### src/rtl/wbm_spi_tx_pkg.sv
// Shared defaults for the SPI slave transmit path.
package wbm_spi_tx_pkg;

  localparam int unsigned     DEF_SIZE        = 8;
  localparam int unsigned     DEF_SYNC_STAGES = 2;
  localparam logic [7:0]      DEF_IDLE_BYTE   = 8'h00;

endpackage

### src/rtl/wbm_spi_tx_if.sv
// Level req/ack byte handshake from the wishbone domain into the SPI domain.
interface wbm_spi_tx_if #(
  parameter int unsigned SIZE = wbm_spi_tx_pkg::DEF_SIZE
);

  logic            handshake_req;
  logic [SIZE-1:0] handshake_data;
  logic            handshake_ack;

  modport master (output handshake_req, output handshake_data, input handshake_ack);
  modport slave  (input handshake_req, input handshake_data, output handshake_ack);

endinterface

### src/rtl/wbm_spi_tx_import.sv
// Import side of the handshake: req synchronizer, holding register and ack generation.
module wbm_spi_tx_import
  import wbm_spi_tx_pkg::*;
#(
  parameter int unsigned SIZE        = DEF_SIZE,
  parameter int unsigned SYNC_STAGES = DEF_SYNC_STAGES
) (
  input  logic            clk,
  input  logic            rst,
  input  logic            req,
  input  logic [SIZE-1:0] req_data,
  output logic            ack,
  input  logic            pop,
  output logic [SIZE-1:0] data,
  output logic            valid
);

  logic [SYNC_STAGES-1:0] req_sync;
  logic                   req_s;
  logic                   capture;

  assign req_s   = req_sync[SYNC_STAGES-1];
  // A full holding register may still accept when it is being consumed on this edge.
  assign capture = req_s & ~ack & (~valid | pop);

  always_ff @(posedge clk or posedge rst) begin
    if (rst) begin
      req_sync <= '0;
      data     <= '0;
      valid    <= 1'b0;
      ack      <= 1'b0;
    end else begin
      req_sync <= {req_sync[SYNC_STAGES-2:0], req};
      if (capture) begin
        data  <= req_data;
        valid <= 1'b1;
        ack   <= 1'b1;
      end else begin
        if (pop)    valid <= 1'b0;
        if (!req_s) ack   <= 1'b0;
      end
    end
  end

endmodule

### src/rtl/wbm_spi_tx.sv
// SPI slave transmit path: shifts handshake bytes out on spi_sdo MSB first while spi_csn is low.
module wbm_spi_tx
  import wbm_spi_tx_pkg::*;
#(
  parameter int unsigned     SIZE        = DEF_SIZE,
  parameter logic [SIZE-1:0] IDLE_BYTE   = SIZE'(DEF_IDLE_BYTE),
  parameter int unsigned     SYNC_STAGES = DEF_SYNC_STAGES
) (
  input  logic         clk,
  input  logic         rst,
  input  logic         spi_csn,
  output logic         spi_sdo,
  wbm_spi_tx_if.slave  hs,
  output logic         underrun
);

  localparam int unsigned CNT_W = (SIZE > 1) ? $clog2(SIZE) : 1;

  logic [CNT_W-1:0] cnt;
  logic [SIZE-1:0]  shift_reg;
  logic [SIZE-1:0]  hold;
  logic [SIZE-1:0]  next_word;
  logic             hold_valid;
  logic             pop;

  assign pop       = ~spi_csn & (cnt == '0);
  assign next_word = hold_valid ? hold : IDLE_BYTE;
  // First bit of a word is presented from the mux so it is valid before the first edge.
  assign spi_sdo   = (cnt == '0) ? next_word[SIZE-1] : shift_reg[SIZE-1];

  wbm_spi_tx_import #(
    .SIZE        (SIZE),
    .SYNC_STAGES (SYNC_STAGES)
  ) u_import (
    .clk      (clk),
    .rst      (rst),
    .req      (hs.handshake_req),
    .req_data (hs.handshake_data),
    .ack      (hs.handshake_ack),
    .pop      (pop),
    .data     (hold),
    .valid    (hold_valid)
  );

  // Bit counter and shift register; deselect abandons any partial word.
  always_ff @(posedge clk or posedge rst) begin
    if (rst) begin
      cnt       <= '0;
      shift_reg <= '0;
      underrun  <= 1'b0;
    end else if (spi_csn) begin
      cnt      <= '0;
      underrun <= 1'b0;
    end else if (cnt == '0) begin
      shift_reg <= next_word << 1;
      cnt       <= CNT_W'(1);
      underrun  <= ~hold_valid;
    end else begin
      shift_reg <= shift_reg << 1;
      cnt       <= (cnt == CNT_W'(SIZE-1)) ? '0 : cnt + CNT_W'(1);
      underrun  <= 1'b0;
    end
  end

endmodule
### src/flat_wrapper.sv
// flat-port wrapper written by rule: the top's interface ports become plain ports
module wbm_spi_tx_flat import wbm_spi_tx_pkg::*;
#(
  parameter int unsigned     SIZE        = DEF_SIZE,
  parameter logic [SIZE-1:0] IDLE_BYTE   = SIZE'(DEF_IDLE_BYTE),
  parameter int unsigned     SYNC_STAGES = DEF_SYNC_STAGES
)
  (clk, rst, spi_csn, spi_sdo, underrun, hs_handshake_req, hs_handshake_data, hs_handshake_ack);
  wbm_spi_tx_if #(.SIZE(SIZE)) hs_i ();
  input  logic clk;
  input  logic rst;
  input  logic spi_csn;
  output logic spi_sdo;
  output logic underrun;
  input wire logic [$bits(hs_i.handshake_req)-1:0] hs_handshake_req;
  input wire logic [$bits(hs_i.handshake_data)-1:0] hs_handshake_data;
  output wire logic [$bits(hs_i.handshake_ack)-1:0] hs_handshake_ack;
  assign hs_i.handshake_req = hs_handshake_req;
  assign hs_i.handshake_data = hs_handshake_data;
  assign hs_handshake_ack = hs_i.handshake_ack;
  wbm_spi_tx #(.SIZE(SIZE), .IDLE_BYTE(IDLE_BYTE), .SYNC_STAGES(SYNC_STAGES)) u_core (.clk(clk), .rst(rst), .spi_csn(spi_csn), .spi_sdo(spi_sdo), .hs(hs_i), .underrun(underrun));
endmodule
### config.mk
export PLATFORM = asap7
export DESIGN_NAME = wbm_spi_tx_flat
export DESIGN_NICKNAME = d
export VERILOG_FILES = /design/src/rtl/wbm_spi_tx_pkg.sv /design/src/rtl/wbm_spi_tx_if.sv /design/src/rtl/wbm_spi_tx_import.sv /design/src/rtl/wbm_spi_tx.sv /design/src/flat_wrapper.sv
export SDC_FILE = /design/constraint.sdc
export NUM_CORES = 1
export LEC_CHECK = 0
export BUFFER_PORTS_ARGS = -buffer_cell BUFx2_ASAP7_75t_R
export CAP_MARGIN = 20
export CELL_PAD_IN_SITES_DETAIL_PLACEMENT = 0
export CELL_PAD_IN_SITES_GLOBAL_PLACEMENT = 1
export CORE_AREA = 1 1 5.2 9.5
export CORNER = BC
export CTS_CLUSTER_SIZE = 25
export DETAILED_ROUTE_END_ITERATION = 7
export DIE_AREA = 0 0 6.2 10.5
export PLACE_DENSITY = 0.82
export SLEW_MARGIN = 0
export SYNTH_ARGS = -nofsm -noshare
export SYNTH_HDL_FRONTEND = slang
export SYNTH_HIERARCHICAL = 1
export SYNTH_MINIMUM_KEEP_SIZE = 0
export SYNTH_SLANG_ARGS = --single-unit
### constraint.sdc
# times in ps, capacitances in fF
create_clock -name clk -period 350 [get_ports clk]
set_input_delay 70 -clock clk [delete_from_list [all_inputs] [get_ports clk]]
set_output_delay 70 -clock clk [all_outputs]
set_load 0.5 [all_outputs]
==> Word level (Yosys, flattened, before mapping) <==
Cells that the tools add are included.
{ "totals": {"output_inout_bits": 3, "input_bits": 12, "word_cells": 31, "regBits": 24} }
{ "classes": {"n_mux": 12, "n_eq_ne": 2, "add_sub_neg": 1, "reduce_logical": 2, "n_bitwise": 7} }
{ "ops": {"columns": ["cell", "n"], "rows": [
  ["$mux W8", 2],
  ["$mux W3", 3],
  ["$mux W1", 7],
  ["$add A3 B1 Y3 const B", 1],
  ["$and A1 B1 Y1", 3],
  ["$eq A3 B3 Y1 const B", 1],
  ["$logic_not A3 Y1", 1],
  ["$not A1 Y1", 3],
  ["$ne A2 B1 Y1 const B", 1],
  ["$reduce_bool A2 Y1", 1],
  ["$or A1 B1 Y1", 1]
]} }

==> Logic depth before layout (Yosys ltp) <==
Gate-level depths: netlist of run 1.
{ "depth": {"word_depth": 5, "ltp_mapped": 7, "mapped_depth_nobuf": 5} }

==> Modules after synthesis <==
The synthesis of run 1 kept the hierarchy.
{ "by_module_without_submodules": {"columns": ["module", "instances", "cells_per_inst", "area_each_um2", "seq_area_each_um2"], "rows": [
  ["wbm_spi_tx", 1, 60, 8.908, 4.170],
  ["wbm_spi_tx_import", 1, 48, 7.523, 4.549]
]} }

==> Least setup slack after synthesis of run 1 <==
No wires, ideal clock.
{ "synth_timing": {"kind": "input -> register", "from": "in spi_csn", "to": "reg u_core.u_import.data[0]", "path_slack_ps": 157.5, "cell_stages": 7, "required_time_ps": 335.4, "setup_time_ps": 14.6, "path_buffers": 2, "arrival_ps": 177.9, "cell_sequence": "BUFx6f INVx2 BUFx3 AND2x2 NOR2x1 OR4x1 OA21x2"} }
{ "synth_via": {"elab_chain_cells": 4} }
{ "synth_rtl": {"columns": ["item", "line", "source"], "rows": [
  ["start, declared", "flat_wrapper.sv:12", "input logic spi_csn;"],
  ["$not A1 Y1", "wbm_spi_tx.sv:26", "assign pop = ~spi_csn & (cnt == '0);"],
  ["$and A1 B1 Y1", "wbm_spi_tx.sv:26", null],
  ["via u_core.pop", "wbm_spi_tx.sv:24", "logic pop;"],
  ["$or A1 B1 Y1", "wbm_spi_tx_import.sv:24", "assign capture = req_s & ~ack & (~valid | pop);"],
  ["$and A1 B1 Y1", "wbm_spi_tx_import.sv:24", null],
  ["end signal, assigned", "wbm_spi_tx_import.sv:35", "data <= req_data;"],
  ["end, declared", "wbm_spi_tx_import.sv:14", "output logic [SIZE-1:0] data,"]
]} }
The timed path passes the listed nets, and every way through them passes these cells.
A chain may end at the register's enable or synchronous reset.

==> Final worst setup path of run 1 <==
{ "layout_timing": {"from": "reg u_core.cnt[0]", "to": "out spi_sdo"} }
{ "layout_via": {"elab_chain_cells": 2} }
{ "layout_rtl": {"columns": ["item", "line", "source"], "rows": [
  ["start, declared", "wbm_spi_tx.sv:19", "logic [CNT_W-1:0] cnt;"],
  ["start signal, assigned", "wbm_spi_tx.sv:60", "cnt <= (cnt == CNT_W'(SIZE-1)) ? '0 : cnt + CNT_W'(1);"],
  ["$logic_not A3 Y1", "wbm_spi_tx.sv:29", "assign spi_sdo = (cnt == '0) ? next_word[SIZE-1] : shift_reg[SIZE-1];"],
  ["$mux W1", "wbm_spi_tx.sv:29", null],
  ["end, declared", "flat_wrapper.sv:13", "output logic spi_sdo;"]
]} }
No other way between the ends.

==> out/qor.yml, run 1 <==
status: "complete, no violations"
critPathMaxStageDelay_ps: 64
first_pass_iters: 3
grt_setup_unrepaired: "false"
die_area_um2: 65.10
ys_top_cells_by_area: "DFFASRHQNx1 (53%), AO221x2 (5.9%), INVx1 (5.9%), OA21x2 (5.0%), OR4x1 (5.0%)"
drt_wl_total_um: 258
first_global_vias: 1047
worstSkewPairLatency_ps: 35
yosysWarnings: 34
p_per_area_nw_per_um2: 14210
tightestPinTransition_ps: 71.24
ys_seq_area_frac: 0.5306
path_buf_inv: 1
wl_m2_um: 90
cts.clk_slew.worst_paths_ps: 28
hp-start: "hs_handshake_req"
die_w_um: 6.200
cts_hold_buf: 0
hold_viol_final: 0
start_util: 0.4722
synthCells: 108
grt_max_degree: 16
cts.path.max_buffers: 2
fp.coreArea_um2: 34.80
rr_worst_depth: 5
slew_violations: 0
leakagePower_uw: 0.007792
io-pin-count: 15
finalSetupTns_ps: 0
synth_top_area_share: 0.5306
ant_nets: 0
cp_top_family: "flip-flops"
synth.largest_area_cell: "DFFASRHQNx1"
viasPerCell: 4.985
ys_seq_elements: 23
fmax_mhz: 4113
drc_errors: 0
syn_area_um2: 16.43
relSlewSlack: 0.7774
portBuffers: 14
drv_cap: 0
period_needed_ps: 243.1
finalCritPeriodShare: 0.6947
crit_chain: "AND3x4, AND3x1, AO21x1, BUFx2"
peakVddDrop_mv: 3.198
holdPathEnd: "u_core/u_import/req_sync[0]"
cp_max_fo: 9
vias: 1007
finClkSkew_ps: 2.720
worst_setup_path_start_kind: "flop"
wl_m4_um: 11
hold_path.class: "primary input to flop"
cts_setup_buffers: 0
setup_viol_count_final: 0
wl_m3_um: 143
n_antenna_cell: 0
worstSetupPathType: "flop to primary output"
yosys.cell_types.count: 25
synth.avg_cell_area_um2: 0.1521
drive_gt1_frac: 0.3000
final_cell_mix: "DFFASRHQNx1 (23), TIEHIx1 (23), INVx1 (22), BUFx2 (17)"
cts_tree: "built"
grt_pass1_wl_um: 438
hold_ws_ps: 30.25
root_buffer: "BUFx2"
die_h_um: 10.50
r2r-start: "u_core/cnt[0]"
critical_path.endpoint_type: "primary output"
fp-row-count: 31
syn_to_final_growth_pct: 20.49
grt_use_total: 0.05498
gp_congestion: 0.5026
rr_endpoint: "u_core/u_import/data[7]"
cp_slowest_cell: "DFFASRHQNx1"
cts_repair_resize_count: 0
critical_path_required_ps: 280
wl_per_cell_um: 1.277
cp.arrival_ps: 173
nets: 153
htree_levels: 1
clock_sinks: 23
drt_iter0_markers: 15
rrSetupSlack_ps: 163
dp_hpwl_um: 203.8
largest_register_ffs: 8
overflow: 0
cts_buffers: 3
worstHoldPathCells: 1
-- Yosys cell counts, drive strengths merged --
cell,count
OAI21,1
INV,24
XOR2,1
OR4,8
NOR2,7
DFFASRHQN,23
AO221,6
AND3,3
AND2,3
OA211,1
OR3,2
BUF,7
AO21,3
NAND3,1
OA21,8
AOI21,1
AND4,7
TIEHI,2
-- power breakdown --
part	internal, uW	switching (uW)	leakage, uW
combinational	43.7	40.9	0.00477
sequential	121	15.2	0.00266
clock	31.1	29.5	0.000359
total	196	85.6	0.00779
-- area by class of cell --
class	count	area, um^2
Timing Repair Buffer	14	1.021
Clock buffer	4	0.4520
Tap cell	62	1.808
Inverter	24	1.094
Tie cell	23	1.006
Fill cell	193	15.00
Multi-Input combinational cell	52	5.701
Sequential cell	23	8.719
-- how the worst max path moves through the flow --
stage / start / endpoint / slack, ps / cells after the start
CTS: u_core/cnt[0] / spi_sdo / 105 / 4
global route: u_core/cnt[1] / spi_sdo / 99 / 4
floorplan: spi_csn / u_core/u_import/data[0] / 157 / 7
detailed placement: spi_csn / u_core/u_import/data[2] / 130 / 6
global placement: spi_csn / u_core/u_import/data[2] / 132 / 6
finish: u_core/cnt[0] / spi_sdo / 107 / 4
-- cell families after synthesis --
kind of cell	after synthesis	share of synthesized area
other	2	0.005324
xor gates and xnor gates	1	0.009760
DFF	23	0.5306
buffers and inverters	31	0.1171
AOI/OAI and AO/OA	20	0.1464
and+or+nand+nor	31	0.1908
-- routing by layer --
metal | share of wire | track usage | vias to the layer above
M6 | 0 | 0 | 0
M3 | 0.55 | 0.1126 | 27
M5 | 0.054 | 0.03059 | 0
M2 | 0.35 | 0.1124 | 565
M1 | - | - | 400
M4 | 0.043 | 0.01242 | 15
M7 | 0 | 0 | -
-- worst register-to-register path: cells and delay by family, from the launching register on --
kind	cells	stage delay, ps
AND/OR/NAND/NOR	4	96
flip-flops	1	64
AO/OA/AOI/OAI	1	16
-- metrics by stage --
| stage | power, uW | util | std cells | setup slack, ps | area (um^2) |
|---|---|---|---|---|---|
| floorplan | 213.6 | - | 129 | 157.5 | 17.35 |
| global placement | 222.7 | 0.5559 | 198 | 132.2 | 19.35 |
| detailed placement | 223.7 | 0.5559 | 198 | 130.4 | 19.35 |
| CTS | 282.9 | 0.5689 | 202 | 105.4 | 19.80 |
| global route | 290.7 | 0.5689 | 202 | 99.08 | 19.80 |
| finish | 281.3 | 0.5689 | 202 | 106.9 | 19.80 |
(Power assumes the default switching activity.)
==> inputs of run 2 (changes only) <==
--- a/config.mk
+++ b/config.mk
@@ -9,12 +9,12 @@
 export CAP_MARGIN = 20
 export CELL_PAD_IN_SITES_DETAIL_PLACEMENT = 0
 export CELL_PAD_IN_SITES_GLOBAL_PLACEMENT = 1
-export CORE_AREA = 1 1 5.2 9.5
+export CORE_AREA = 1 1 5.6 10.2
 export CORNER = BC
 export CTS_CLUSTER_SIZE = 25
 export DETAILED_ROUTE_END_ITERATION = 7
-export DIE_AREA = 0 0 6.2 10.5
-export PLACE_DENSITY = 0.82
+export DIE_AREA = 0 0 6.6 11.2
+export PLACE_DENSITY = 0.74
 export SLEW_MARGIN = 0
 export SYNTH_ARGS = -nofsm -noshare
 export SYNTH_HDL_FRONTEND = slang
==> constraint.sdc (replaced) <==
# times in ps, capacitances in fF
create_clock -name clk -period 220 [get_ports clk]
set_input_delay 44 -clock clk [delete_from_list [all_inputs] [get_ports clk]]
set_output_delay 44 -clock clk [all_outputs]
set_load 0.5 [all_outputs]
==> run 2 against run 1 <==
Non-clock buffer count is 6 higher; setup slack worse by 100 ps; combinational power is 65% higher; final area is 3.2% higher; sequential cell count stayed put; via count is 4.2% higher; power is 62% higher; clock power is 65% higher.
==> out/qor.yml, run 2 (synthesized netlist as in run 1, its figures left out) <==
drt_wl_total_um: 279
hold_viol_final: 0
cts_hold_buf: 0
cts.clk_slew.worst_paths_ps: 30
drc_errors: 0
cts.path.max_buffers: 2
finClkSkew_ps: 3.358
grt_pass1_wl_um: 446
die_area_um2: 73.92
largest_register_ffs: 8
portBuffers: 14
die_h_um: 11.20
drt_iter0_markers: 13
cp.arrival_ps: 169
status: "complete, no violations"
grt_max_degree: 15
gp_congestion: 0.5601
drive_gt1_frac: 0.3288
ant_nets: 0
placed_area_um2: 19.55
viasPerCell: 4.948
fp.coreArea_um2: 40.42
p_per_area_nw_per_um2: 22250
clock_sinks: 23
worstSkewPairLatency_ps: 36
final_area_um2: 20.44
io-pin-count: 15
critical_path_required_ps: 176
cts_repair_resize_count: 0
top_layer: "M5"
nets: 159
cts_buffers: 3
cts_tree: "built"
dp_hpwl_um: 226.5
finalSetupTns_ps: 0
htree_levels: 1
finalCritPeriodShare: 0.9685
wl_m4_um: 11
fmax_mhz: 4693
hold_path.class: "primary input to flop"
die_w_um: 6.600
cts_setup_buffers: 0
tightestPinTransition_ps: 76.22
start_util: 0.4066
wl_m2_um: 90
fp-row-count: 33
worstSetupPathType: "flop to primary output"
grt_setup_unrepaired: "false"
wl_m3_um: 167
setup_viol_count_final: 0
cp_max_fo: 9
root_buffer: "BUFx2"
relSlewSlack: 0.7618
wl_per_cell_um: 1.316
fin_util: 0.5058
slew_violations: 0
period_needed_ps: 213.1
grt_use_total: 0.04918
syn_to_final_growth_pct: 24.40
final_cell_mix: "DFFASRHQNx1 (23), TIEHIx1 (23), INVx1 (22), BUFx2 (17)"
leakagePower_uw: 0.008365
peakVddDrop_mv: 4.914
overflow: 0
drv_cap: 0
vias: 1049
first_global_vias: 1031
worst_setup_path_start_kind: "flop"
critical_path.endpoint_type: "primary output"
first_pass_iters: 3
n_antenna_cell: 0
==> run 2: worst max-delay path, cell delays in order, from the launching register on <==
cell	delay [ps]
DFFASRHQNx1	59
AND3x4	31
AND3x1	19
AO21x1	11
BUFx2	13
==> run 2: worst paths after layout <==
check / endpoint / cells after the start / slack [ps] / from
max: spi_sdo / 4 / 7 / u_core/cnt[1]
min: u_core/u_import/req_sync[0] / 1 / 3 / hs_handshake_req
max reg2reg: u_core/u_import/data[0] / 5 / 35 / u_core/cnt[2]
min reg2reg: u_core/u_import/req_sync[1] / 1 / 32 / u_core/u_import/req_sync[0]
max in group asynchronous: u_core/u_import/req_sync[0] / 2 / 183 / rst
min in group asynchronous: u_core/cnt[1] / 2 / 18 / rst
==> run 2: per-layer routing <==
| metal | track usage | vias up |
|---|---|---|
| M6 | 0 | 0 |
| M2 | 0.08160 | 598 |
| M5 | 0.02294 | 0 |
| M1 | - | 412 |
| M4 | 0.01220 | 12 |
| M7 | 0 | - |
| M3 | 0.1180 | 27 |
==> run 2: per-stage QoR <==
stage / total power, uW / setup slack (ps) / std cells / hold slack, ps
detailed placement: 355.7 / 34.78 / 203 / 31.48
global placement: 352.6 / 39.73 / 203 / 31.48
finish: 454.8 / 6.921 / 212 / 3.074
floorplan: 339.8 / 48.48 / 129 / 30.83
CTS: 451.4 / 0.3461 / 207 / 2.922
global route: 469.5 / 1.536 / 212 / 0.8768
==> run 2: power breakdown <==
part           total (uW)  internal (uW)  switching (uW)
Combinational         140           73.4            66.1
Sequential            216            192            23.3
Clock                99.8           49.5            50.2
==> run 2: final cells by class <==
class / count / area [um^2]
timing repair buffer: 20 / 1.545
inverter: 24 / 1.094
tap: 66 / 1.925
multi-input combinational: 52 / 5.701
tie: 23 / 1.006
clock buffer: 4 / 0.4520
fill: 257 / 19.97
sequential: 23 / 8.719
==> inputs of run 3 (changes only) <==
--- a/config.mk
+++ b/config.mk
@@ -15,6 +15,7 @@
 export DETAILED_ROUTE_END_ITERATION = 7
 export DIE_AREA = 0 0 6.6 11.2
 export PLACE_DENSITY = 0.74
+export RECOVER_POWER = 100
 export SLEW_MARGIN = 0
 export SYNTH_ARGS = -nofsm -noshare
 export SYNTH_HDL_FRONTEND = slang
==> run 3 against run 2 <==
Core utilization fell by 0.11 points; final cell count is the same; wire length stayed put; sequential share of layout area is 0.092 points higher; sequential power hardly changed; register-to-register slack about the same; non-clock buffer count is the same; maximum frequency hardly changed; largest cell class unchanged; highest routed layer unchanged.
==> out/qor.yml, run 3 (synthesized netlist as in run 1, its figures left out) <==
cp_max_fo: 9
drv_cap: 0
grt_setup_unrepaired: "false"
cp.arrival_ps: 169
overflow: 0
nets: 159
grt_use_total: 0.04918
critPathMaxStageDelay_ps: 57
hold_viol_final: 0
crit_chain: "AND3x4, AND3x1, AO21x1, BUFx2"
die_h_um: 11.20
grt_pass1_wl_um: 446
first_global_vias: 1031
worstSkewPairLatency_ps: 36
start_util: 0.4066
syn_to_final_growth_pct: 24.13
leakagePower_uw: 0.008276
cp_top_family: "flip-flops"
grt_util_m3: 0.1180
io-pin-count: 15
ff_latch_area_um2: 8.719
fp.coreArea_um2: 40.42
wl_per_cell_um: 1.316
viasPerCell: 4.948
grt_max_degree: 15
cts_buffers: 3
cp_slowest_cell: "DFFASRHQNx1"
fmax_mhz: 4693
drt_iter0_markers: 13
die_area_um2: 73.92
use_m4: 0.01220
nFillCells: 258
cts_setup_buffers: 0
finClkSkew_ps: 3.358
n_antenna_cell: 0
drive_gt1_frac: 0.3288
multi_input_area_um2: 5.701
path_buf_inv: 1
drc_errors: 0
power.total_uw: 454.1
worst_setup_path_start_kind: "flop"
cts.path.max_buffers: 2
finalCritPeriodShare: 0.9685
cts_hold_buf: 0
cts_repair_resize_count: 0
period_needed_ps: 213.1
tightestPinTransition_ps: 76.22
relSlewSlack: 0.7618
vias: 1049
worstSetupPathType: "flop to primary output"
dp_hpwl_um: 226.5
first_pass_iters: 3
setup_viol_count_final: 0
hold_path.class: "primary input to flop"
die_w_um: 6.600
p_per_area_nw_per_um2: 22260
top_usage_layer: "M3"
portBuffers: 14
critical_path_required_ps: 176
critical_path.endpoint_type: "primary output"
clock_sinks: 23
fin_util: 0.5047
root_buffer: "BUFx2"
htree_levels: 1
cts.clk_slew.worst_paths_ps: 30
ant_nets: 0
status: "complete, no violations"
cts_tree: "built"
fp-row-count: 33
slew_violations: 0
finalSetupTns_ps: 0
gp_congestion: 0.5601
final_cell_mix: "DFFASRHQNx1 (23), TIEHIx1 (23), INVx1 (22), BUFx2 (20)"
peakVddDrop_mv: 4.912
drt_wl_total_um: 279
largest_register_ffs: 8
m2_usage: 0.08160
[run 3: stage by stage]
stage,worst slack (ps),cell area [um^2],cells,hold slack [ps]
final,6.934,20.40,212,3.074
after global routing,1.792,20.40,212,0.8768
after CTS,0.3461,20.00,207,2.922
after detailed placement,34.78,19.55,203,31.48
after global placement,39.73,19.55,203,31.48
after floorplan,48.48,17.35,129,30.83
[run 3: layout make-up]
cell class	instances	share of cell area
Tie cell	23	0.04932
Sequential cell	23	0.4274
Clock buffer	4	0.02216
Inverter	24	0.05361
Tap cell	66	0.09435
Multi-Input combinational cell	52	0.2795
Timing Repair Buffer	20	0.07362
[run 3: worst paths after layout]
check / startpoint / endpoint / slack, ps / depth (start not counted)
worst max register to register: u_core/cnt[2] / u_core/u_import/data[0] / 35 / 5
min in group asynchronous: rst / u_core/cnt[1] / 18 / 2
worst min register to register: u_core/u_import/req_sync[0] / u_core/u_import/req_sync[1] / 32 / 1
max in group asynchronous: rst / u_core/u_import/req_sync[0] / 183 / 2
worst min-delay path: hs_handshake_req / u_core/u_import/req_sync[0] / 3 / 1
worst max-delay path: u_core/cnt[2] / spi_sdo / 7 / 4
[run 3: report_power, final]
group / switching (uW) / total (uW) / internal [uW]
clock network: 50.2 / 99.8 / 49.5
logic: 66.0 / 139 / 72.8
registers: 23.3 / 216 / 192
total: 140 / 454 / 315
[run 3: routing by layer]
layer  part of all wire  routed length, um
M2                 0.32                 90
M3                 0.60                167
M4                0.039                 11
M5                0.036                 10
M6                    0                  0
M7                    0                  0
[run 3: worst reg2reg max path: cells and delay by family (launching register included)]
family,cells,stage delay (ps)
compound gates,1,16
simple gates,4,101
flops,1,57
